===== src/rtl/alu_rr_arbiter_pkg.sv =====
// Shared definitions for the round-robin ALU arbiter.
//   - ALU opcode constants (ALU_Sel encodings)
//   - FSM state enum for the arbiter top
//   - is_legal_op(): 1 when a 4-bit select code is one of the implemented opcodes
package alu_rr_arbiter_pkg;

  localparam logic [3:0] ALU_AND = 4'b0000;
  localparam logic [3:0] ALU_OR  = 4'b0001;
  localparam logic [3:0] ALU_ADD = 4'b0010;
  localparam logic [3:0] ALU_SUB = 4'b0110;
  localparam logic [3:0] ALU_SLT = 4'b0111;
  localparam logic [3:0] ALU_NOR = 4'b1100;

  typedef enum logic [1:0] {
    IDLE = 2'd0,
    EXEC = 2'd1,
    RESP = 2'd2
  } state_t;

  function automatic logic is_legal_op(input logic [3:0] sel);
    logic legal;
    case (sel)
      ALU_AND, ALU_OR, ALU_ADD, ALU_SUB, ALU_SLT, ALU_NOR: legal = 1'b1;
      default:                                            legal = 1'b0;
    endcase
    return legal;
  endfunction

endpackage


===== src/rtl/alu_rr_arbiter_alu.sv =====
// Purely combinational 32-bit ALU.
// Ports:
//   A, B     in  32  operands
//   ALU_Sel  in  4   opcode (see alu_rr_arbiter_pkg)
//   R        out 32  result; 0 for unimplemented opcodes
module alu_rr_arbiter_alu
  import alu_rr_arbiter_pkg::*;
(
  input  logic [31:0] A,
  input  logic [31:0] B,
  input  logic [3:0]  ALU_Sel,
  output logic [31:0] R
);

  always_comb begin
    R = '0;
    case (ALU_Sel)
      ALU_AND: R = A & B;
      ALU_OR:  R = A | B;
      ALU_ADD: R = A + B;
      ALU_SUB: R = A - B;
      ALU_SLT: R = {31'b0, (A < B)};
      ALU_NOR: R = ~(A | B);
      default: R = '0;
    endcase
  end

endmodule


===== src/rtl/alu_rr_arbiter.sv =====
// Shares one 32-bit ALU between NUM_REQ requesters with round-robin arbitration.
// One operation in flight: operands latched on accept, executed in EXEC, the
// registered result held in RESP until the owner takes it.
// Ports:
//   clk, rst_n             clock, synchronous active-low reset
//   req_valid/req_ready    per-requester request handshake (one ready at most)
//   req_a/req_b/req_sel    packed per-requester operands and opcode
//   rsp_valid/rsp_ready    per-requester response handshake (owner bit only)
//   rsp_data, rsp_illegal  shared result and illegal-opcode flag
//   busy                   FSM not in IDLE
//
// state | meaning
// IDLE  | arbitrating; req_ready asserted for the round-robin winner
// EXEC  | latched operands on the ALU; result captured at end of cycle
// RESP  | rsp_valid to owner; wait for owner's rsp_ready
module alu_rr_arbiter
  import alu_rr_arbiter_pkg::*;
#(
  parameter int NUM_REQ = 2,
  parameter int WIDTH   = 32,
  parameter int IDW     = $clog2(NUM_REQ)
) (
  input  logic                     clk,
  input  logic                     rst_n,
  input  logic [NUM_REQ-1:0]       req_valid,
  output logic [NUM_REQ-1:0]       req_ready,
  input  logic [NUM_REQ*WIDTH-1:0] req_a,
  input  logic [NUM_REQ*WIDTH-1:0] req_b,
  input  logic [NUM_REQ*4-1:0]     req_sel,
  output logic [NUM_REQ-1:0]       rsp_valid,
  input  logic [NUM_REQ-1:0]       rsp_ready,
  output logic [WIDTH-1:0]         rsp_data,
  output logic                     rsp_illegal,
  output logic                     busy
);

  state_t             r_state;
  state_t             w_state_nxt;
  logic [IDW-1:0]     r_rr_ptr;
  logic [IDW-1:0]     r_own;
  logic [IDW-1:0]     w_gnt_idx;
  logic [NUM_REQ-1:0] w_gnt;
  logic [WIDTH-1:0]   r_op_a;
  logic [WIDTH-1:0]   r_op_b;
  logic [3:0]         r_op_sel;
  logic [WIDTH-1:0]   w_sel_a;
  logic [WIDTH-1:0]   w_sel_b;
  logic [3:0]         w_sel_op;
  logic [WIDTH-1:0]   w_alu_r;
  logic [WIDTH-1:0]   r_rsp_data;
  logic               r_rsp_illegal;
  logic               w_accept;
  logic               w_rsp_hs;

  // One-hot pick of the first valid requester at or above ptr, wrapping.
  function automatic logic [NUM_REQ-1:0] rr_pick(input logic [NUM_REQ-1:0] valid,
                                                 input logic [IDW-1:0]     ptr);
    logic [NUM_REQ-1:0] gnt;
    logic [IDW-1:0]     idx;
    logic               found;
    gnt   = '0;
    found = 1'b0;
    for (int i = 0; i < NUM_REQ; i++) begin
      idx = IDW'((int'(ptr) + i) % NUM_REQ);
      if (!found && valid[idx]) begin
        gnt[idx] = 1'b1;
        found    = 1'b1;
      end
    end
    return gnt;
  endfunction

  always_comb begin
    w_gnt     = rr_pick(req_valid, r_rr_ptr);
    w_gnt_idx = '0;
    w_sel_a   = '0;
    w_sel_b   = '0;
    w_sel_op  = '0;
    for (int i = 0; i < NUM_REQ; i++) begin
      if (w_gnt[i]) begin
        w_gnt_idx = IDW'(i);
        w_sel_a   = req_a[i*WIDTH +: WIDTH];
        w_sel_b   = req_b[i*WIDTH +: WIDTH];
        w_sel_op  = req_sel[i*4 +: 4];
      end
    end
  end

  // Handshake outputs are gated by rst_n so they read 0 for the whole reset
  // window, including the cycle before the first reset edge.
  assign req_ready = (rst_n && (r_state == IDLE)) ? w_gnt : '0;
  assign w_accept  = |(req_valid & req_ready);
  assign w_rsp_hs  = (r_state == RESP) && rsp_ready[r_own];
  assign busy      = rst_n && (r_state != IDLE);

  always_comb begin
    rsp_valid = '0;
    for (int i = 0; i < NUM_REQ; i++) begin
      rsp_valid[i] = rst_n && (r_state == RESP) && (r_own == IDW'(i));
    end
  end

  always_comb begin
    w_state_nxt = r_state;
    case (r_state)
      IDLE:    if (w_accept) w_state_nxt = EXEC;
      EXEC:    w_state_nxt = RESP;
      RESP:    if (w_rsp_hs) w_state_nxt = IDLE;
      default: w_state_nxt = IDLE;
    endcase
  end

  alu_rr_arbiter_alu u_alu (
    .A       (r_op_a),
    .B       (r_op_b),
    .ALU_Sel (r_op_sel),
    .R       (w_alu_r)
  );

  always_ff @(posedge clk) begin
    if (!rst_n) begin
      r_state       <= IDLE;
      r_rr_ptr      <= '0;
      r_own         <= '0;
      r_op_a        <= '0;
      r_op_b        <= '0;
      r_op_sel      <= '0;
      r_rsp_data    <= '0;
      r_rsp_illegal <= 1'b0;
    end else begin
      r_state <= w_state_nxt;
      if (w_accept) begin
        r_op_a        <= w_sel_a;
        r_op_b        <= w_sel_b;
        r_op_sel      <= w_sel_op;
        r_own         <= w_gnt_idx;
        r_rsp_illegal <= ~is_legal_op(w_sel_op);
      end
      if (r_state == EXEC) begin
        r_rsp_data <= w_alu_r;
      end
      if (w_rsp_hs) begin
        r_rr_ptr <= (r_own == IDW'(NUM_REQ - 1)) ? '0 : r_own + 1'b1;
      end
    end
  end

  assign rsp_data    = r_rsp_data;
  assign rsp_illegal = r_rsp_illegal;

endmodule


===== config.mk =====
export PLATFORM = asap7
export DESIGN_NAME = alu_rr_arbiter
export DESIGN_NICKNAME = d
export VERILOG_FILES = /design/src/rtl/alu_rr_arbiter_pkg.sv /design/src/rtl/alu_rr_arbiter_alu.sv /design/src/rtl/alu_rr_arbiter.sv
export SDC_FILE = /design/constraint.sdc
export NUM_CORES = 1
export LEC_CHECK = 0
export BUFFER_PORTS_ARGS = -buffer_cell BUFx2_ASAP7_75t_R
export CAP_MARGIN = 0
export CORE_ASPECT_RATIO = 0.7
export CORE_UTILIZATION = 43
export CORNER = BC
export DETAILED_ROUTE_END_ITERATION = 16
export GPL_TIMING_DRIVEN = 0
export SYNTH_ARGS = -nofsm -noshare
export SYNTH_HDL_FRONTEND = slang
export SYNTH_SLANG_ARGS = --single-unit

===== constraint.sdc =====
# times in ps, capacitances in fF
create_clock -name clk -period 620 [get_ports clk]
set_clock_uncertainty 10 [all_clocks]
set_input_delay 62 -clock clk [delete_from_list [all_inputs] [get_ports clk]]
set_output_delay 62 -clock clk [all_outputs]
set_load 0.5 [all_outputs]

===== asap7_excerpts/config.mk =====
# Excerpt of asap7/config.mk
# A value set with ?= is a default, which the design's own settings replace.
export DONT_USE_CELLS          = *x1p*_ASAP7* *xp*_ASAP7*
export DONT_USE_CELLS          += SDF* ICG*
export IO_PLACER_H             ?= M4
export IO_PLACER_V             ?= M5
export PLACE_DENSITY ?= 0.60
export MIN_ROUTING_LAYER       ?= M2
export MIN_CLK_ROUTING_LAYER   ?= M4
export MAX_ROUTING_LAYER       ?= M7

===== asap7_excerpts/tech.lef =====
# Excerpt of asap7/lef/asap7_tech_1x_201209.lef
LAYER M2
  TYPE ROUTING ;
  DIRECTION HORIZONTAL ;
  WIDTH 0.018 ;
  PITCH 0.045 0.036 ;
END M2
LAYER M3
  TYPE ROUTING ;
  DIRECTION VERTICAL ;
  PITCH 0.036 ;
  WIDTH 0.018 ;
END M3
LAYER M4
  TYPE ROUTING ;
  DIRECTION HORIZONTAL ;
  PITCH 0.048 ;
  WIDTH 0.024 ;
END M4
LAYER M5
  TYPE ROUTING ;
  DIRECTION VERTICAL ;
  PITCH 0.048 ;
  WIDTH 0.024 ;
END M5
LAYER M6
  TYPE ROUTING ;
  DIRECTION HORIZONTAL ;
  PITCH 0.064 ;
  WIDTH 0.032 ;
END M6
LAYER M7
  TYPE ROUTING ;
  DIRECTION VERTICAL ;
  PITCH 0.064 ;
  WIDTH 0.032 ;
  TYPE ROUTING ;
  DIRECTION VERTICAL ;
END M7
# Excerpt of asap7/lef/asap7sc7p5t_28_R_1x_220121a.lef
SITE asap7sc7p5t
  CLASS CORE ;
  SIZE 0.054 BY 0.270 ;
END asap7sc7p5t

===== asap7_excerpts/setRC.tcl =====
# Excerpt of asap7/setRC.tcl
# Resistance in kohm and capacitance in fF, per um of wire. Final timing uses extracted values instead.
set_layer_rc -layer M2 -resistance 4.62311E-02 -capacitance 1.84542E-01
set_layer_rc -layer M3 -resistance 3.63251E-02 -capacitance 1.53955E-01
set_layer_rc -layer M4 -resistance 2.03083E-02 -capacitance 1.89434E-01
set_layer_rc -layer M5 -resistance 1.93005E-02 -capacitance 1.71593E-01
set_layer_rc -layer M6 -resistance 1.18619E-02 -capacitance 1.76146E-01
set_layer_rc -layer M7 -resistance 1.25311E-02 -capacitance 1.47030E-01
set_wire_rc -signal -resistance 3.23151E-02 -capacitance 1.73323E-01
set_wire_rc -clock -resistance 5.13971E-02 -capacitance 1.44549E-01

===== asap7_excerpts/cells.lib =====
/* Excerpt of the cell library that the flow read, with its values unchanged. It holds, for a
   selection of cell families, the type with the most total area after synthesis (run 1). It also
   covers part of the worst setup path after layout (run 1). Delay tables are given for some arcs of
   that path, cut to the rows and columns near its slews and loads. Of an arc's conditions, only
   those that set its delay on the path are kept. All files have the units and conditions of the
   first. Other cells, attributes and tables are omitted. */
/* asap7/lib/NLDM/asap7sc7p5t_AO_RVT_FF_nldm_211120.lib.gz */
library (asap7sc7p5t_AO_RVT_FF_nldm_211120) {
  delay_model : table_lookup;
  capacitive_load_unit (1,ff);
  leakage_power_unit : "1pW";
  time_unit : "1ps";
  voltage_unit : "1V";
  nom_temperature : 0;
  nom_voltage : 0.77;
  operating_conditions (PVT_0P77V_0C) {
    process : 1;
    temperature : 0;
    voltage : 0.77;
  }
  cell (AO221x1_ASAP7_75t_R) {
    area : 0.1458;
    leakage_power () {
      value : 77.6341;
    }
    pin (Y) {
      direction : output;
      function : "(A1 * A2) + (B1 * B2) + (C)";
    }
    pin (A1) {
      direction : input;
      capacitance : 0.524398;
      rise_capacitance : 0.51688;
      fall_capacitance : 0.524398;
    }
    pin (A2) {
      direction : input;
      capacitance : 0.490212;
      rise_capacitance : 0.487368;
      fall_capacitance : 0.490212;
    }
    pin (B1) {
      direction : input;
      capacitance : 0.570435;
      rise_capacitance : 0.570421;
      fall_capacitance : 0.570435;
    }
    pin (B2) {
      direction : input;
      capacitance : 0.537586;
      rise_capacitance : 0.537586;
      fall_capacitance : 0.532511;
    }
    pin (C) {
      direction : input;
      capacitance : 0.534412;
      rise_capacitance : 0.526688;
      fall_capacitance : 0.534412;
    }
  }
}
/* asap7/lib/NLDM/asap7sc7p5t_OA_RVT_FF_nldm_211120.lib.gz */
library (asap7sc7p5t_OA_RVT_FF_nldm_211120) {
  lu_table_template (delay_template_7x7_x1) {
    variable_1 : input_net_transition;
    variable_2 : total_output_net_capacitance;
  }
  cell (OA211x2_ASAP7_75t_R) {
    area : 0.11664;
    leakage_power () {
      value : 109.87;
    }
    pin (Y) {
      direction : output;
      function : "(A1 * B * C) + (A2 * B * C)";
    }
    pin (A1) {
      direction : input;
      capacitance : 0.541166;
      rise_capacitance : 0.536639;
      fall_capacitance : 0.541166;
    }
    pin (A2) {
      direction : input;
      capacitance : 0.570419;
      rise_capacitance : 0.570067;
      fall_capacitance : 0.570419;
    }
    pin (B) {
      direction : input;
      capacitance : 0.437017;
      rise_capacitance : 0.437017;
      fall_capacitance : 0.430291;
    }
    pin (C) {
      direction : input;
      capacitance : 0.447261;
      rise_capacitance : 0.447261;
      fall_capacitance : 0.439142;
    }
  }
  cell (OA21x2_ASAP7_75t_R) {
    area : 0.10206;
    pin (Y) {
      direction : output;
      function : "(A1 * B) + (A2 * B)";
      timing () {
        related_pin : "A1";
        timing_sense : positive_unate;
        timing_type : combinational;
        cell_fall (delay_template_7x7_x1) {
          index_1 ("5, 10, 20");
          index_2 ("1.44, 2.88");
          values ( \
            "16.9888, 19.4744", \
            "18.0556, 20.5361", \
            "20.2547, 22.7275" \
          );
        }
      }
    }
    pin (A1) {
      direction : input;
      capacitance : 0.618357;
      rise_capacitance : 0.61012;
      fall_capacitance : 0.618357;
    }
    pin (A2) {
      direction : input;
      capacitance : 0.64849;
      rise_capacitance : 0.64849;
      fall_capacitance : 0.648421;
    }
    pin (B) {
      direction : input;
      capacitance : 0.636321;
      rise_capacitance : 0.636321;
      fall_capacitance : 0.629252;
    }
  }
}
/* asap7/lib/NLDM/asap7sc7p5t_SIMPLE_RVT_FF_nldm_211120.lib.gz */
library (asap7sc7p5t_SIMPLE_RVT_FF_nldm_250407) {
  lu_table_template (delay_template_7x7) {
    variable_1 : input_net_transition;
    variable_2 : total_output_net_capacitance;
  }
  cell (AND2x2_ASAP7_75t_R) {
    area : 0.08748;
    cell_leakage_power : 91.3895;
    leakage_power () {
      value : 91.3895;
    }
    pin (Y) {
      direction : output;
      function : "(A * B)";
    }
    pin (A) {
      direction : input;
      capacitance : 0.565527;
      rise_capacitance : 0.565527;
      fall_capacitance : 0.554236;
    }
    pin (B) {
      direction : input;
      capacitance : 0.577011;
      rise_capacitance : 0.576139;
      fall_capacitance : 0.577011;
    }
  }
  cell (FAx1_ASAP7_75t_R) {
    area : 0.20412;
    pin (CON) {
      direction : output;
      function : "(!A * !B) + (!A * !CI) + (!B * !CI)";
      timing () {
        related_pin : "B";
        timing_sense : negative_unate;
        timing_type : combinational;
        when : "(A * !CI)";
        cell_fall (delay_template_7x7) {
          index_1 ("40, 80");
          index_2 ("1.44, 2.88, 5.76");
          values ( \
            "24.6017, 31.4497, 43.2832", \
            "31.0732, 40.0173, 54.7213" \
          );
        }
      }
    }
    pin (SN) {
      direction : output;
      function : "(A * B * !CI) + (A * !B * CI) + (!A * B * CI) + (!A * !B * !CI)";
    }
    pin (A) {
      direction : input;
      capacitance : 2.04328;
      rise_capacitance : 2.04328;
      fall_capacitance : 2.0414;
    }
    pin (B) {
      direction : input;
      capacitance : 2.24198;
      rise_capacitance : 2.23871;
      fall_capacitance : 2.24198;
    }
    pin (CI) {
      direction : input;
      capacitance : 1.65129;
      rise_capacitance : 1.64904;
      fall_capacitance : 1.65129;
    }
  }
  cell (OR5x1_ASAP7_75t_R) {
    area : 0.11664;
    pin (Y) {
      direction : output;
      function : "(A) + (B) + (C) + (D) + (E)";
      timing () {
        related_pin : "E";
        timing_sense : positive_unate;
        timing_type : combinational;
        cell_fall (delay_template_7x7) {
          index_1 ("10, 20, 40");
          index_2 ("0.72, 1.44, 2.88");
          values ( \
            "32.3439, 35.5111, 40.6736", \
            "33.7983, 36.968, 42.1233", \
            "36.176, 39.3605, 44.5211" \
          );
        }
      }
    }
    pin (A) {
      direction : input;
      capacitance : 0.56734;
      rise_capacitance : 0.56734;
      fall_capacitance : 0.565436;
    }
    pin (B) {
      direction : input;
      capacitance : 0.522478;
      rise_capacitance : 0.511084;
      fall_capacitance : 0.522478;
    }
    pin (C) {
      direction : input;
      capacitance : 0.520474;
      rise_capacitance : 0.508527;
      fall_capacitance : 0.520474;
    }
    pin (D) {
      direction : input;
      capacitance : 0.52088;
      rise_capacitance : 0.508005;
      fall_capacitance : 0.52088;
    }
    pin (E) {
      direction : input;
      capacitance : 0.561649;
      rise_capacitance : 0.547954;
      fall_capacitance : 0.561649;
    }
  }
  cell (XOR2x2_ASAP7_75t_R) {
    area : 0.16038;
    pin (Y) {
      direction : output;
      function : "(A * !B) + (!A * B)";
      timing () {
        related_pin : "B";
        timing_sense : non_unate;
        timing_type : combinational;
        cell_rise (delay_template_7x7) {
          index_1 ("5, 10");
          index_2 ("1.44, 2.88");
          values ( \
            "23.7563, 26.3745", \
            "25.3921, 28.0178" \
          );
        }
      }
    }
    pin (A) {
      direction : input;
      capacitance : 0.995826;
      rise_capacitance : 0.918719;
      fall_capacitance : 0.995826;
    }
    pin (B) {
      direction : input;
      capacitance : 1.08174;
      rise_capacitance : 1.08174;
      fall_capacitance : 1.0752;
    }
  }
}
/* asap7/lib/NLDM/asap7sc7p5t_SEQ_RVT_FF_nldm_220123.lib */
library (asap7sc7p5t_SEQ_RVT_FF_nldm_220123) {
  cell (DFFHQNx1_ASAP7_75t_R) {
    area : 0.2916;
    leakage_power () {
      value : 150.698;
    }
    pin (QN) {
      direction : output;
      function : "IQN";
    }
    pin (CLK) {
      direction : input;
      capacitance : 0.52201;
      rise_capacitance : 0.517449;
      fall_capacitance : 0.52201;
    }
    pin (D) {
      direction : input;
      capacitance : 0.62135;
      rise_capacitance : 0.62135;
      fall_capacitance : 0.619256;
    }
    ff (IQN,IQNN) {
      clocked_on : "CLK";
      next_state : "!D";
    }
  }
}

# Yosys cells after proc, flatten, opt, wreduce, memory -nomap -nowiden
# Cells that the tools add are included.
[word_totals] register_bits=105 inputBits=142 output_inout_bits=38 elab_cells=85
[classes] addsub=4 magnitude_cmp=6 eq_ne=14 muxes=29 bitwise_logic=7 reduce_logical=17
[ops] operator="$pmux W32 S6" n=1
[ops] operator="$mux W32" n=4
[ops] operator="$add A32 B32 Y32" n=1
[ops] operator="$and A32 B32 Y32" n=1
[ops] operator="$lt A32 B32 Y1" n=1
[ops] operator="$not A32 Y32" n=1
[ops] operator="$or A32 B32 Y32" n=1
[ops] operator="$sub A32 B32 Y32" n=1
[ops] operator="$eq A4 B3 Y1 const B" n=4
[ops] operator="$mux W1" n=14
[ops] operator="$mux W2" n=5
[ops] operator="$logic_and A1 B1 Y1" n=9
[ops] operator="$eq A4 B1 Y1 const B" n=2
[ops] operator="$eq A4 B2 Y1 const B" n=2
[ops] operator="$eq A4 B4 Y1 const B" n=2
[ops] operator="$logic_not A4 Y1" n=2
[ops] operator="$mux W4" n=2
[ops] operator="$lt A1 B2 Y1 const B" n=3
[ops] operator="$pmux W2 S3" n=1
[ops] operator="$reduce_or A6 Y1" n=1
[ops] operator="$ne A2 B2 Y1 const B" n=2
[ops] operator="$add A1 B1 Y1 const B" n=2
[ops] operator="$and A2 B2 Y2" n=1
[ops] operator="$demux W1 S1" n=2
[ops] operator="10 further kinds" n=12

# Logic depth before layout (Yosys ltp)
# Gate-level depths: netlist (run 1).
[depth] depth_word=15 depth_mapped=11 depth_no_buf=11

# Hierarchy
# A second synthesis (run 1) with hierarchy kept.
[hier_totals] cells_unflattened=1288 hier_area_um2=148.978
[by_module_without_submodules] mod="alu_rr_arbiter_alu" n_inst=1 cells_each=794 area_each_um2=82.523 seq_area_each_um2=0.000
[by_module_without_submodules] mod="alu_rr_arbiter" n_inst=1 cells_each=494 area_each_um2=66.456 seq_area_each_um2=30.618

# Worst setup path before layout (run 1)
# Ideal clock, no wire load.
[synth_timing] path_kind="register to register" start="register r_op_b[1]" end="register r_rsp_data[18], in the netlist rsp_data[18]" setup_ps=15.2 t_arrival_ps=293.2 t_required_ps=594.8 setup_slack_ps=301.6 path_stages_with_launch=12 n_path_buf=0 synth_period_minus_slack_ps=318.4 path_cell_list="DFFHQNx1 > INVx1 > FAx1 > MAJx2 > OA21x2 > OA211x2 > OR5x1 > AND2x2 > OA21x2 > XOR2x2 > AO221x1 > OA211x2"
[synth_via] elab_chain_len=2 word_cells_on_any_way=3 cone_classes="add/sub: 2; mux: 1"
[synth_rtl] element="from (decl)" line_no="alu_rr_arbiter.sv:44" rtl="logic [WIDTH-1:0] r_op_b;"
[synth_rtl] element="from (signal assigned)" line_no="alu_rr_arbiter.sv:134" rtl="r_op_b <= w_sel_b;"
[synth_rtl] element="$sub A32 B32 Y32 / $add A32 B32 Y32 (equally long branches)" line_no="alu_rr_arbiter_alu.sv:21, alu_rr_arbiter_alu.sv:20"
[synth_rtl] element="$pmux W32 S6 (*)" line_no="alu_rr_arbiter_alu.sv:17" rtl="case (ALU_Sel)"
[synth_rtl] element="to (signal assigned)" line_no="alu_rr_arbiter.sv:140" rtl="r_rsp_data <= w_alu_r;"
[synth_rtl] element="to (decl)" line_no="alu_rr_arbiter.sv:50" rtl="logic [WIDTH-1:0] r_rsp_data;"
# Every way passes the cells marked *; elsewhere a longest branch is shown, timed or not.
# A chain may end at the register's enable or synchronous reset.

# Worst setup path in the final report (run 1)
[layout_timing] start="register r_op_b[1]" end="register r_rsp_data[22], in the netlist rsp_data[22]"
# Same word-level chain as after synthesis.

# Cells and area after synthesis (run 1), for the excerpt's cell types
[synth_cells_by_type] lib_cell="DFFHQNx1" n=105 total_area_um2=30.618
[synth_cells_by_type] lib_cell="AO221x1" n=112 total_area_um2=16.330
[synth_cells_by_type] lib_cell="OA211x2" n=119 total_area_um2=13.880
[synth_cells_by_type] lib_cell="AND2x2" n=94 total_area_um2=8.223
[synth_cells_by_type] lib_cell="OA21x2" n=78 total_area_um2=7.961
[synth_cells_by_type] lib_cell="XOR2x2" n=40 total_area_um2=6.415
[synth_cells_by_type] lib_cell="OR5x1" n=4 total_area_um2=0.467
[synth_cells_by_type] lib_cell="FAx1" n=2 total_area_um2=0.408
[synth_cells_by_type] lib_cell="types not in the excerpt (38)" n=627 total_area_um2=57.547
[synth_cells_by_type] lib_cell="total" n=1181 total_area_um2=141.849

# Slew, load and delay along the final worst setup path (run 1)
# Extracted parasitics: loads include the wires, and delays are computed at the effective capacitance, not at the whole load.
[layout_launch] path_kind="register to register" launch_clock_arrival_ps=45.3
[layout_arcs] lib_cell="DFFHQNx1" pins="CLK to QN" edges="rise to fall" wire_delay_in_ps=0.0 input_transition_ps=16.9 fanout=6 load_cap_fF=3.92 cell_delay_ps=48.0
[layout_arcs] lib_cell="INVx1" pins="A to Y" edges="fall to rise" wire_delay_in_ps=0.1 input_transition_ps=30.8 fanout=5 load_cap_fF=6.97 cell_delay_ps=30.1
[layout_arcs] lib_cell="FAx1" pins="B to CON" edges="rise to fall" wire_delay_in_ps=1.3 input_transition_ps=47.8 fanout=2 load_cap_fF=2.21 cell_delay_ps=29.7
[layout_arcs] lib_cell="MAJx2" pins="C to Y" edges="fall to fall" wire_delay_in_ps=0.3 input_transition_ps=36.7 fanout=1 load_cap_fF=0.91 cell_delay_ps=25.6
[layout_arcs] lib_cell="OA21x2" pins="A2 to Y" edges="fall to fall" wire_delay_in_ps=0.1 input_transition_ps=7.5 fanout=3 load_cap_fF=2.74 cell_delay_ps=19.6
[layout_arcs] lib_cell="OA211x2" pins="A1 to Y" edges="fall to fall" wire_delay_in_ps=0.5 input_transition_ps=11.8 fanout=3 load_cap_fF=2.62 cell_delay_ps=25.8
[layout_arcs] lib_cell="OR5x1" pins="E to Y" edges="fall to fall" wire_delay_in_ps=0.5 input_transition_ps=14.5 fanout=2 load_cap_fF=2.29 cell_delay_ps=39.0
[layout_arcs] lib_cell="AND2x2" pins="A to Y" edges="fall to fall" wire_delay_in_ps=0.4 input_transition_ps=20.3 fanout=4 load_cap_fF=4.80 cell_delay_ps=24.4
[layout_arcs] lib_cell="OA21x2" pins="A1 to Y" edges="fall to fall" wire_delay_in_ps=0.7 input_transition_ps=16.5 fanout=1 load_cap_fF=1.31 cell_delay_ps=19.2
[layout_arcs] lib_cell="XOR2x2" pins="B to Y" edges="fall to rise" wire_delay_in_ps=0.2 input_transition_ps=7.8 fanout=1 load_cap_fF=0.73 cell_delay_ps=23.4
[layout_arcs] lib_cell="AO221x1" pins="A2 to Y" edges="rise to rise" wire_delay_in_ps=0.1 input_transition_ps=6.9 fanout=1 load_cap_fF=2.12 cell_delay_ps=24.5
[layout_arcs] lib_cell="OA211x2" pins="B to Y" edges="rise to rise" wire_delay_in_ps=0.6 input_transition_ps=18.4 fanout=1 load_cap_fF=0.68 cell_delay_ps=21.3
[layout_capture] t_arrival_ps=380.8 t_required_ps=647.7 setup_slack_ps=266.9

==> reports/results.txt, run 1 <==
status: finished clean
count leader, synth: INVx1
Seq cells post-synth: 105
GPL Wtd Cong: 0.635
Via density: 8.74
Max Slew Vio Count: 0
mean area per synthesized cell: 0.120 µm²
CTS tree: done
Slew headroom: 0.749
Total Die Area: 408 µm²
power share of the combinational group: 0.596
Core Util, Final: 0.500
sequential power share: 0.258
largest net degree at the start of global routing: 19
asr flop ratio synth: 0
die width: 23.7 µm
number of fill cells: 1820
Setup TNS: 0 ps
Post-DP Area: 158 µm²
Worst Setup SP: r_op_b[1]
Worst path max stage delay: 48 ps
total congestion overflow: 0
Psw: 0.529 mW
P_int: 0.830 mW
CP delay by family, top: compound AO/OA/AOI/OAI gates
part of the power in the clock network: 0.146
# Post-CTS Setup Buffers: 0
Yosys cell types: 46
Max Clk Rate: 2830 MHz
total core area: 322 µm²
cell area after synthesis: 142 µm²
Hold Path Origin: rsp_ready[1]
Register Area: 30.6 µm²
Mapped Cells: 1181
CTS Buffer Depth: 2
Reg2Reg Setup Slack: 267 ps
Antenna Violating Nets Remaining: 0
clk sinks: 105
post-route insts no fill: 1486
worst path required time: 648 ps
actual slew at the worst max-slew pin: 80.3 ps
Routed M3 length: 1870 µm
DRC viols: 0
Synthesized Nets: 1325
Period Utilization, post-route: 0.570
Commonest cells post-synth: INVx1 (139), OA211x2 (119), AO221x1 (112)
port bufs: 179
FP Rows: 55
Placed Cells: 1470
Worst Path Arrival: 381 ps
drt pass-1 iters: 4
synthesis-to-finish area growth: 13.4%
H-tree depth: 3
vias: 12991
total of max-cap violations: 0
Yosys top cell by area: DFFHQNx1
routed wl M4: 486 µm
share of the synthesized area in the top cell type: 0.216
antenna cells: 0
detailed placement HPWL: 3530 µm
RSZ-0062 raised after global routing: false
# resized after CTS: 0
Peak VDD IR: 0.00374 V
Worst-path clk slew: 17 ps
design area: 161 µm²
Worst Hold Class: primary input to flip-flop
CTS root buf: BUFx8
nets: 1515
reg2reg start: r_op_b[1]
pwr dens: 8450 nW/µm²
Worst Path Buf+Inv: 1
violation count after the first detailed-routing iteration: 584
PnR worst setup slack: 267 ps
M2 WL: 1920 µm
hold_buf cts: 0
layout cell share with drive strength beyond 1: 0.550
Hold Vio Cnt, Final: 0
multi-input logic area: 98.3 µm²
worst skew pair latency: 46 ps
Setup Slack @ Placement: 272 ps
drt wl/cell: 2.98 µm
leakage: 109 nW
IO Count: 180
nature of the critical path endpoint: flip-flop
total track usage: 0.127
Main synth FF type: DFFHQNx1
Routed WL: 4430 µm
warnings from Yosys: 1
global-route wire length before repair: 6370 µm
crit path kind: flip-flop to flip-flop
Initial Util: 0.441
Crit Path Max Fanout: 6
Vert. Die Dim: 17.2 µm
CTS Buf Count: 9
min Tclk post-route: 353 ps
vias in the first global route: 11091
sequential share of the synthesized area: 0.216
Setup crit start kind: flip-flop
setup violators final: 0
Slowest cell on crit path: DFFHQNx1
synth top area cells: DFFHQNx1 (22%), AO221x1 (12%), OA211x2 (9.8%), AND2x2 (5.8%), OA21x2 (5.6%)
CP cell instances: INVx1 > FAx1 > MAJx2 > OA21x2 > OA211x2 > OR5x1 > AND2x2 > OA21x2 > XOR2x2 > AO221x1 > OA211x2
Switching Share: 0.390
[final timing paths]
path,cells past startpoint,end
hold / removal,4,r_rr_ptr
setup reg to reg,11,rsp_data[22]
hold reg to reg,2,rsp_data[13]
setup / recovery,11,rsp_data[22]
[through the flow]
stage / hold slack, ps / power, mW
5_1_grt: 35.3 / 1.40
4_1_cts: 35.5 / 1.35
2_1_floorplan: 40.6 / 1.03
3_5_place_dp: 41.2 / 1.16
3_3_place_gp: 41.2 / 1.16
6_report: 38.2 / 1.36
[cell type report]
type / instances / share of cell area
tap: 110 / 0.0199
timing repair buffer: 179 / 0.0811
clock inverter: 6 / 0.00480
clock buffer: 10 / 0.0125
sequential: 105 / 0.190
multi-input combinational: 849 / 0.611
inverter: 141 / 0.0385
buffer: 86 / 0.0421
[power by group through the flow]
stage | sequential, mW | combinational, mW | clock (mW)
detailed placement | 0.360 | 0.799 | 0
CTS | 0.351 | 0.801 | 0.201
floorplan | 0.355 | 0.674 | 0
global placement | 0.360 | 0.797 | 0
finish | 0.351 | 0.809 | 0.199
global route | 0.353 | 0.834 | 0.208
[cells by family after synthesis]
family | count (synthesis) | synth area share
AOI/OAI and AO/OA | 440 | 0.378
xor gates and xnor gates | 83 | 0.0949
adders and majority gates | 33 | 0.0316
buffers and inverters | 227 | 0.0915
DFF | 105 | 0.216
and+or+nand+nor | 293 | 0.188
[cell usage in the layout, fill, tap and decap left out, types with 27 or more instances in the layout]
cell type,n
AND2x2,94
AND3x1,37
AO21x1,60
AO221x1,112
BUFx2,250
DFFHQNx1,105
INVx1,139
MAJx2,31
NAND2x1,27
OA211x2,119
OA21x2,78
OR2x2,54
OR3x1,28
XNOR2x2,33
XOR2x2,40
[layer usage]
metal / global-route usage / part of all wire / vias up
M1: - / - / 4712
M2: 0.334 / 0.43 / 7139
M3: 0.221 / 0.42 / 990
M4: 0.0385 / 0.11 / 150
M5: 0.0299 / 0.034 / 0
M6: 0 / 0 / 0
M7: 0 / 0 / -
[state kept, by name (all words and copies together) (netlist names)]
signal       count
rsp_data        32
r_op_b          32
rsp_illegal      1
r_own            1
r_op_sel         4
r_state          2
r_op_a          32
r_rr_ptr         1
[worst register-to-register path, stage delays in order, from the launching register on]
cell	delay, ps
DFFHQNx1	48
INVx1	30
FAx1	31
MAJx2	26
OA21x2	20
OA211x2	26
OR5x1	39
AND2x2	25
OA21x2	20
XOR2x2	24
AO221x1	25
OA211x2	22
(Power assumes the default switching activity.)
==> run 2, diff against run 1 <==
--- a/config.mk
+++ b/config.mk
@@ -12,6 +12,7 @@
 export CORNER = BC
 export DETAILED_ROUTE_END_ITERATION = 16
 export GPL_TIMING_DRIVEN = 0
+export PLACE_DENSITY = 0.67
 export SYNTH_ARGS = -nofsm -noshare
 export SYNTH_HDL_FRONTEND = slang
 export SYNTH_SLANG_ARGS = --single-unit
==> constraint.sdc (replaced) <==
# times in ps, capacitances in fF
create_clock -name clk -period 319 [get_ports clk]
set_clock_uncertainty 10 [all_clocks]
set_input_delay 31.9 -clock clk [delete_from_list [all_inputs] [get_ports clk]]
set_output_delay 31.9 -clock clk [all_outputs]
set_load 0.5 [all_outputs]
==> run 2 against run 1 <==
Effect of this change: final area up 0.31%; sequential share of layout area about the same; combinational power up 98%; clock power up 67%; non-clock buffer count up 10; highest routed layer unchanged.
==> reports/results.txt, run 2 (same netlist as run 1, synthesis figures left out) <==
CTS tree: done (unchanged)
part of the power in the clock network: 0.127 (was 0.146)
drt wl/cell: 2.90 µm (was 2.98 µm)
Worst Hold Class: primary input to flip-flop (unchanged)
H-tree depth: 3 (unchanged)
pwr dens: 16200 nW/µm² (was 8450 nW/µm²)
global-route wire length before repair: 6320 µm (was 6370 µm)
CTS Buf Count: 9 (unchanged)
total track usage: 0.125 (was 0.127)
setup violators final: 0 (unchanged)
vias: 12971 (was 12991)
violation count after the first detailed-routing iteration: 449 (was 584)
vias in the first global route: 11276 (was 11091)
drt pass-1 iters: 4 (unchanged)
RSZ-0062 raised after global routing: true (was false)
layout cell share with drive strength beyond 1: 0.562 (was 0.550)
Switching Share: 0.389 (was 0.390)
Setup crit start kind: flip-flop (unchanged)
worst skew pair latency: 46 ps (about the same)
most common cell after layout, fill and taps aside: BUFx2 (unchanged)
CTS root buf: BUFx8 (unchanged)
Worst Path Arrival: 346 ps (was 381 ps)
Core Util, Final: 0.502 (was 0.500)
worst reg-to-reg path cell count: 11 (unchanged)
Max Slew Vio Count: 0 (unchanged)
Total Die Area: 408 µm² (unchanged)
Slew headroom: 0.807 (was 0.749)
Peak VDD IR: 0.00679 V (was 0.00374 V)
P_int: 1.60 mW (was 0.830 mW)
Max Clk Rate: 3140 MHz (was 2830 MHz)
synthesis-to-finish area growth: 13.8% (was 13.4%)
Register Area: 30.7 µm² (was 30.6 µm²)
Worst path max stage delay: 53 ps (was 48 ps)
Psw: 1.02 mW (was 0.529 mW)
Routed WL: 4330 µm (was 4430 µm)
Initial Util: 0.441 (unchanged)
Vert. Die Dim: 17.2 µm (unchanged)
nature of the critical path endpoint: flip-flop (unchanged)
crit path kind: flip-flop to flip-flop (unchanged)
multi-input logic area: 98.4 µm² (was 98.3 µm²)
Antenna Violating Nets Remaining: 0 (unchanged)
worst path required time: 346 ps (was 648 ps)
sequential power share: 0.262 (was 0.258)
leakage: 110 nW (was 109 nW)
Slowest cell on crit path: DFFHQNx2 (was DFFHQNx1)
Period Utilization, post-route: 0.998 (was 0.570)
FP Rows: 55 (unchanged)
Crit Path Max Fanout: 4 (was 6)
number of fill cells: 1709 (was 1820)
post-route insts no fill: 1495 (was 1486)
clk sinks: 105 (unchanged)
min Tclk post-route: 318 ps (was 353 ps)
total core area: 322 µm² (unchanged)
DRC viols: 0 (unchanged)
total congestion overflow: 0 (unchanged)
port bufs: 179 (unchanged)
Hold Vio Cnt, Final: 0 (unchanged)
most frequent cells in the layout: BUFx2 (251), INVx1 (137), OA211x2 (119) (was BUFx2 (250), INVx1 (139), OA211x2 (119))
Via density: 8.68 (was 8.74)
antenna cells: 0 (unchanged)
die width: 23.7 µm (unchanged)
Worst-path clk slew: 16 ps (was 17 ps)
CP cell instances: NOR2x2 > FAx1 > MAJx2 > OA21x2 > OA211x2 > OR5x1 > AND2x4 > OA21x2 > XOR2x2 > AO221x1 > OA211x2 (was INVx1 > FAx1 > MAJx2 > OA21x2 > OA211x2 > OR5x1 > AND2x2 > OA21x2 > XOR2x2 > AO221x1 > OA211x2)
actual slew at the worst max-slew pin: 61.8 ps (was 80.3 ps)
total of max-cap violations: 0 (unchanged)
CTS Buffer Depth: 2 (unchanged)
WHS Path Cells: 4 (unchanged)
Placed Cells: 1470 (unchanged)
nets: 1525 (was 1515)
Post-DP Area: 158 µm² (unchanged)
design area: 161 µm² (about the same)
detailed placement HPWL: 3450 µm (was 3530 µm)
status: finished clean (unchanged)
Setup Slack @ Placement: -27.9 ps (was 272 ps)
IO Count: 180 (unchanged)
GPL Wtd Cong: 0.640 (was 0.635)
final hold slack: 8.97 ps (was 38.2 ps)
PnR worst setup slack: 0.596 ps (was 267 ps)
largest net degree at the start of global routing: 17 (was 19)
power share of the combinational group: 0.611 (was 0.596)
## run 2: cell count changes in the layout (fill, tap and decap cells not counted), sizes merged
cell,before,now
CKINVDC,1,0
INV,146,145
BUF,275,286
## run 2: power by group through the flow
stage                     Clock, mW  Combinational (mW)  Sequential [mW]
after floorplan                   0                1.31            0.690
after global placement            0                1.54            0.699
after detailed placement          0                1.55            0.700
after CTS                     0.334                1.56            0.682
after global routing          0.348                1.65            0.688
final                         0.333                1.60            0.683
## run 2: timing repair
| item | CTS | global route |
|---|---|---|
| pin swaps | 1 | 11 |
| setup buffers | 6 | 4 |
| hold buffers | 0 | 0 |
| gates resized for setup | 6 | 8 |
| endpoints found under the setup margin | 8 | 9 |
## run 2: worst paths after layout
check | from | to | slack (ps)
worst max-delay path | r_op_b[0] | rsp_data[22] | 0.6
worst min-delay path | rsp_ready[1] | r_rr_ptr | 9
worst max register to register | r_op_b[0] | rsp_data[22] | 0.6
worst min register to register | rsp_data[15] | rsp_data[15] | 41
## run 2: metrics by stage
stage                     power (mW)  setup TNS (ps)
final                           2.61               0
after global routing            2.68           -2.96
after CTS                       2.58         -0.0806
after detailed placement        2.25            -140
after global placement          2.24            -125
after floorplan                 2.00               0
## run 2: layout make-up
type	instances	share of cell area
clock buffer	11	0.0109
clock inverter	4	0.00217
sequential	105	0.190
buffer	86	0.0420
timing repair buffer	189	0.0863
inverter	141	0.0387
multi-input combinational	849	0.610
tap	110	0.0199
## run 2: worst max-delay path, delay by kind of cell (launching register included)
family,cells,cell delay [ps]
fa+ha+maj,2,44
flops,1,53
xor+xnor,1,23
compound gates,5,107
simple gates,3,70
## run 2: routing by layer
metal | global-route usage | share of wire | vias to the layer above | routed length (µm)
M1 | - | - | 4732 | -
M2 | 0.322 | 0.39 | 6903 | 1680
M3 | 0.214 | 0.42 | 1174 | 1820
M4 | 0.0506 | 0.16 | 162 | 690
M5 | 0.0278 | 0.034 | 0 | 146
M6 | 0 | 0 | 0 | 0
M7 | 0 | 0 | - | 0
==> run 3, diff against run 2 <==
--- a/config.mk
+++ b/config.mk
@@ -5,6 +5,7 @@
 export SDC_FILE = /design/constraint.sdc
 export NUM_CORES = 1
 export LEC_CHECK = 0
+export ABC_AREA = 1
 export BUFFER_PORTS_ARGS = -buffer_cell BUFx2_ASAP7_75t_R
 export CAP_MARGIN = 0
 export CORE_ASPECT_RATIO = 0.7
@@ -12,7 +13,9 @@
 export CORNER = BC
 export DETAILED_ROUTE_END_ITERATION = 16
 export GPL_TIMING_DRIVEN = 0
-export PLACE_DENSITY = 0.67
+export PLACE_DENSITY = 0.66
 export SYNTH_ARGS = -nofsm -noshare
 export SYNTH_HDL_FRONTEND = slang
+export SYNTH_HIERARCHICAL = 1
+export SYNTH_MINIMUM_KEEP_SIZE = 0
 export SYNTH_SLANG_ARGS = --single-unit
==> run 3 against run 2 <==
Effect of this change: synthesized cell count grew 39%; sequential share of layout area shrank 3.6 points; critical path depth grew 5; routed wire length grew 16%; combinational power shrank 9%; cell count grew 33%; flip-flop and latch count is the same; first-iteration DRC count shrank 43%; area after synthesis grew 24%; hold slack lost 5.6 ps; highest routed layer unchanged.
==> reports/results.txt, run 3 <==
cell area after synthesis: 176 µm² (was 142 µm²)
antenna cells: 0 (unchanged)
Setup TNS: 0 ps (unchanged)
vias: 15043 (was 12971)
drt wl/cell: 2.53 µm (was 2.90 µm)
CTS tree: done (unchanged)
CP delay by family, top: simple AND/OR/NAND/NOR gates (was compound AO/OA/AOI/OAI gates)
Routed WL: 5040 µm (was 4330 µm)
Seq cells post-synth: 105 (unchanged)
leakage: 135 nW (was 110 nW)
setup violators final: 0 (unchanged)
total core area: 404 µm² (was 322 µm²)
global-route wire length before repair: 7450 µm (was 6320 µm)
violation count after the first detailed-routing iteration: 257 (was 449)
Hold Vio Cnt, Final: 0 (unchanged)
GPL Wtd Cong: 0.663 (was 0.640)
Via density: 7.57 (was 8.68)
Crit Path Max Fanout: 5 (was 4)
actual slew at the worst max-slew pin: 75.1 ps (was 61.8 ps)
total congestion overflow: 0 (unchanged)
CTS Buffer Depth: 2 (unchanged)
most frequent cells in the layout: INVx1 (280), BUFx2 (266), OA21x2 (210) (was BUFx2 (251), INVx1 (137), OA211x2 (119))
RSZ-0062 raised after global routing: false (was true)
pwr dens: 12400 nW/µm² (was 16200 nW/µm²)
PnR worst setup slack: 19.3 ps (was 0.596 ps)
CP cell instances: INVx1 > AND2x2 > FAx1 > INVx1 > NAND2x2 > AOI21x1 > NAND2x2 > NOR2x2 > NOR2x1 > NOR2x2 > AOI21x1 > INVx2 > NAND2x1 > NAND2x1 > NAND2x2 > OA21x2 (was NOR2x2 > FAx1 > MAJx2 > OA21x2 > OA211x2 > OR5x1 > AND2x4 > OA21x2 > XOR2x2 > AO221x1 > OA211x2)
Yosys cell types: 41 (was 46)
FP Rows: 62 (was 55)
sequential share of the synthesized area: 0.174 (was 0.216)
synthesis-to-finish area growth: 12.7% (was 13.8%)
worst path required time: 347 ps (was 346 ps)
Period Utilization, post-route: 0.939 (was 0.998)
largest net degree at the start of global routing: 19 (was 17)
DRC viols: 0 (unchanged)
Slowest cell on crit path: DFFHQNx1 (was DFFHQNx2)
share of the synthesized area in the top cell type: 0.174 (was 0.216)
Mapped Cells: 1636 (was 1181)
Vert. Die Dim: 18.9 µm (was 17.2 µm)
asr flop ratio synth: 0 (unchanged)
Main synth FF type: DFFHQNx1 (unchanged)
nature of the critical path endpoint: flip-flop (unchanged)
detailed placement HPWL: 4320 µm (was 3450 µm)
Setup crit start kind: flip-flop (unchanged)
Yosys top cell by area: DFFHQNx1 (unchanged)
Peak VDD IR: 0.00349 V (was 0.00679 V)
Max Slew Vio Count: 0 (unchanged)
Worst-path clk slew: 18 ps (was 16 ps)
Setup Slack @ Placement: 17.3 ps (was -27.9 ps)
Initial Util: 0.437 (was 0.441)
Worst path max stage delay: 38 ps (was 53 ps)
Max Clk Rate: 3340 MHz (was 3140 MHz)
IO Count: 180 (unchanged)
warnings from Yosys: 33 (was 1)
Placed Cells: 1937 (was 1470)
port bufs: 177 (was 179)
Commonest cells post-synth: INVx1 (280), OA21x2 (210), AOI21x1 (162) (was INVx1 (139), OA211x2 (119), AO221x1 (112))
Total Die Area: 497 µm² (was 408 µm²)
Reg2Reg Setup Slack: 19 ps (was 0.6 ps)
Slew headroom: 0.765 (was 0.807)
Worst Path Buf+Inv: 3 (was 0)
mean area per synthesized cell: 0.108 µm² (was 0.120 µm²)
CP dominant cell by count: NAND2x2
clk sinks: 105 (unchanged)
total track usage: 0.122 (was 0.125)
min Tclk post-route: 300 ps (was 318 ps)
CTS Buf Count: 9 (unchanged)
worst skew pair latency: 46 ps (about the same)
count leader, synth: INVx1 (unchanged)
die width: 26.2 µm (was 23.7 µm)
crit path kind: flip-flop to flip-flop (unchanged)
synth top area cells: DFFHQNx1 (17%), OA21x2 (12%), AOI21x1 (11%), NAND2x1 (7.5%), OAI21x1 (7.5%) (was DFFHQNx1 (22%), AO221x1 (12%), OA211x2 (9.8%), AND2x2 (5.8%), OA21x2 (5.6%))
Antenna Violating Nets Remaining: 0 (unchanged)
Worst Path Arrival: 328 ps (was 346 ps)
post-route insts no fill: 1988 (was 1495)
drt pass-1 iters: 5 (was 4)
total of max-cap violations: 0 (unchanged)
nets: 2003 (was 1525)
Synthesized Nets: 1780 (was 1325)
CTS root buf: BUFx8 (unchanged)
H-tree depth: 3 (unchanged)
status: finished clean (unchanged)
Worst Hold Class: primary input to flip-flop (unchanged)
layout cell share with drive strength beyond 1: 0.401 (was 0.562)
# resized after CTS: 0 (was 6)
vias in the first global route: 13418 (was 11276)
most common cell after layout, fill and taps aside: INVx1 (was BUFx2)
==> run 3: layout make-up <==
type | instances | area, µm²
flip-flops and latches | 105 | 30.6
clock buffers | 13 | 2.64
clock inverters | 3 | 0.773
plain buffers | 75 | 7.17
repair buffers | 212 | 15.5
well taps | 124 | 3.62
fillers | 2120 | 205
multi-input cells | 1155 | 125
inverters | 301 | 13.7
==> run 3: through the flow <==
stage | instance area [µm²] | total power, mW | hold slack (ps) | utilization
after floorplan | 176 | 1.82 | 25.1 | -
after global placement | 193 | 2.02 | 27.4 | 0.478
after detailed placement | 193 | 2.03 | 27.1 | 0.478
after CTS | 199 | 2.47 | 0.0557 | 0.492
after global routing | 199 | 2.54 | 0.673 | 0.492
final | 199 | 2.48 | 3.37 | 0.492
==> run 3: path summary, 6_finish.rpt <==
check | from | end | depth (start not counted)
worst max register to register | r_op_a[0] | rsp_data[20] | 16
worst max-delay path | r_op_a[0] | rsp_data[20] | 16
worst min-delay path | req_a[5] | r_op_a[5] | 3
worst min register to register | r_op_sel[1] | r_op_sel[1] | 1
==> run 3: logic make-up (layout without fill, tap and decap cells) <==
kind of cell,after synthesis,in the layout,synth area share
flip-flops,105,105,0.174
AO/OA/AOI/OAI,624,624,0.394
buffers and inverters,376,604,0.118
adder cells (fa/ha/maj),9,9,0.00752
AND/OR/NAND/NOR,461,461,0.251
XOR/XNOR,61,61,0.0554
==> run 3: power by group <==
group | total [mW] | internal [mW] | switching, mW
Combinational | 1.46 | 0.574 | 0.882
Clock | 0.436 | 0.233 | 0.202
Sequential | 0.584 | 0.569 | 0.0145
Total | 2.48 | 1.38 | 1.10
==> run 3: worst reg2reg max path, stage by stage (launching register included) <==
cell and delay (ps):
DFFHQNx1 38, INVx1 17, AND2x2 29, FAx1 25, INVx1 16, NAND2x2 14
AOI21x1 14, NAND2x2 18, NOR2x2 15, NOR2x1 14, NOR2x2 14, AOI21x1 16
INVx2 7, NAND2x1 8, NAND2x1 11, NAND2x2 8, OA21x2 16
==> run 3: metal layers <==
metal	wire (µm)	up-vias	track usage
M7	0	-	0
M2	2140	8029	0.318
M3	2030	1059	0.205
M4	765	114	0.0604
M5	108	0	0.0187
M6	0	0	0
M1	-	5841	-
==> run 3: repair_timing <==
item                                   CTS  global route
endpoints found under the hold margin   35             0
setup buffers                            0             0
hold buffers                            35             0
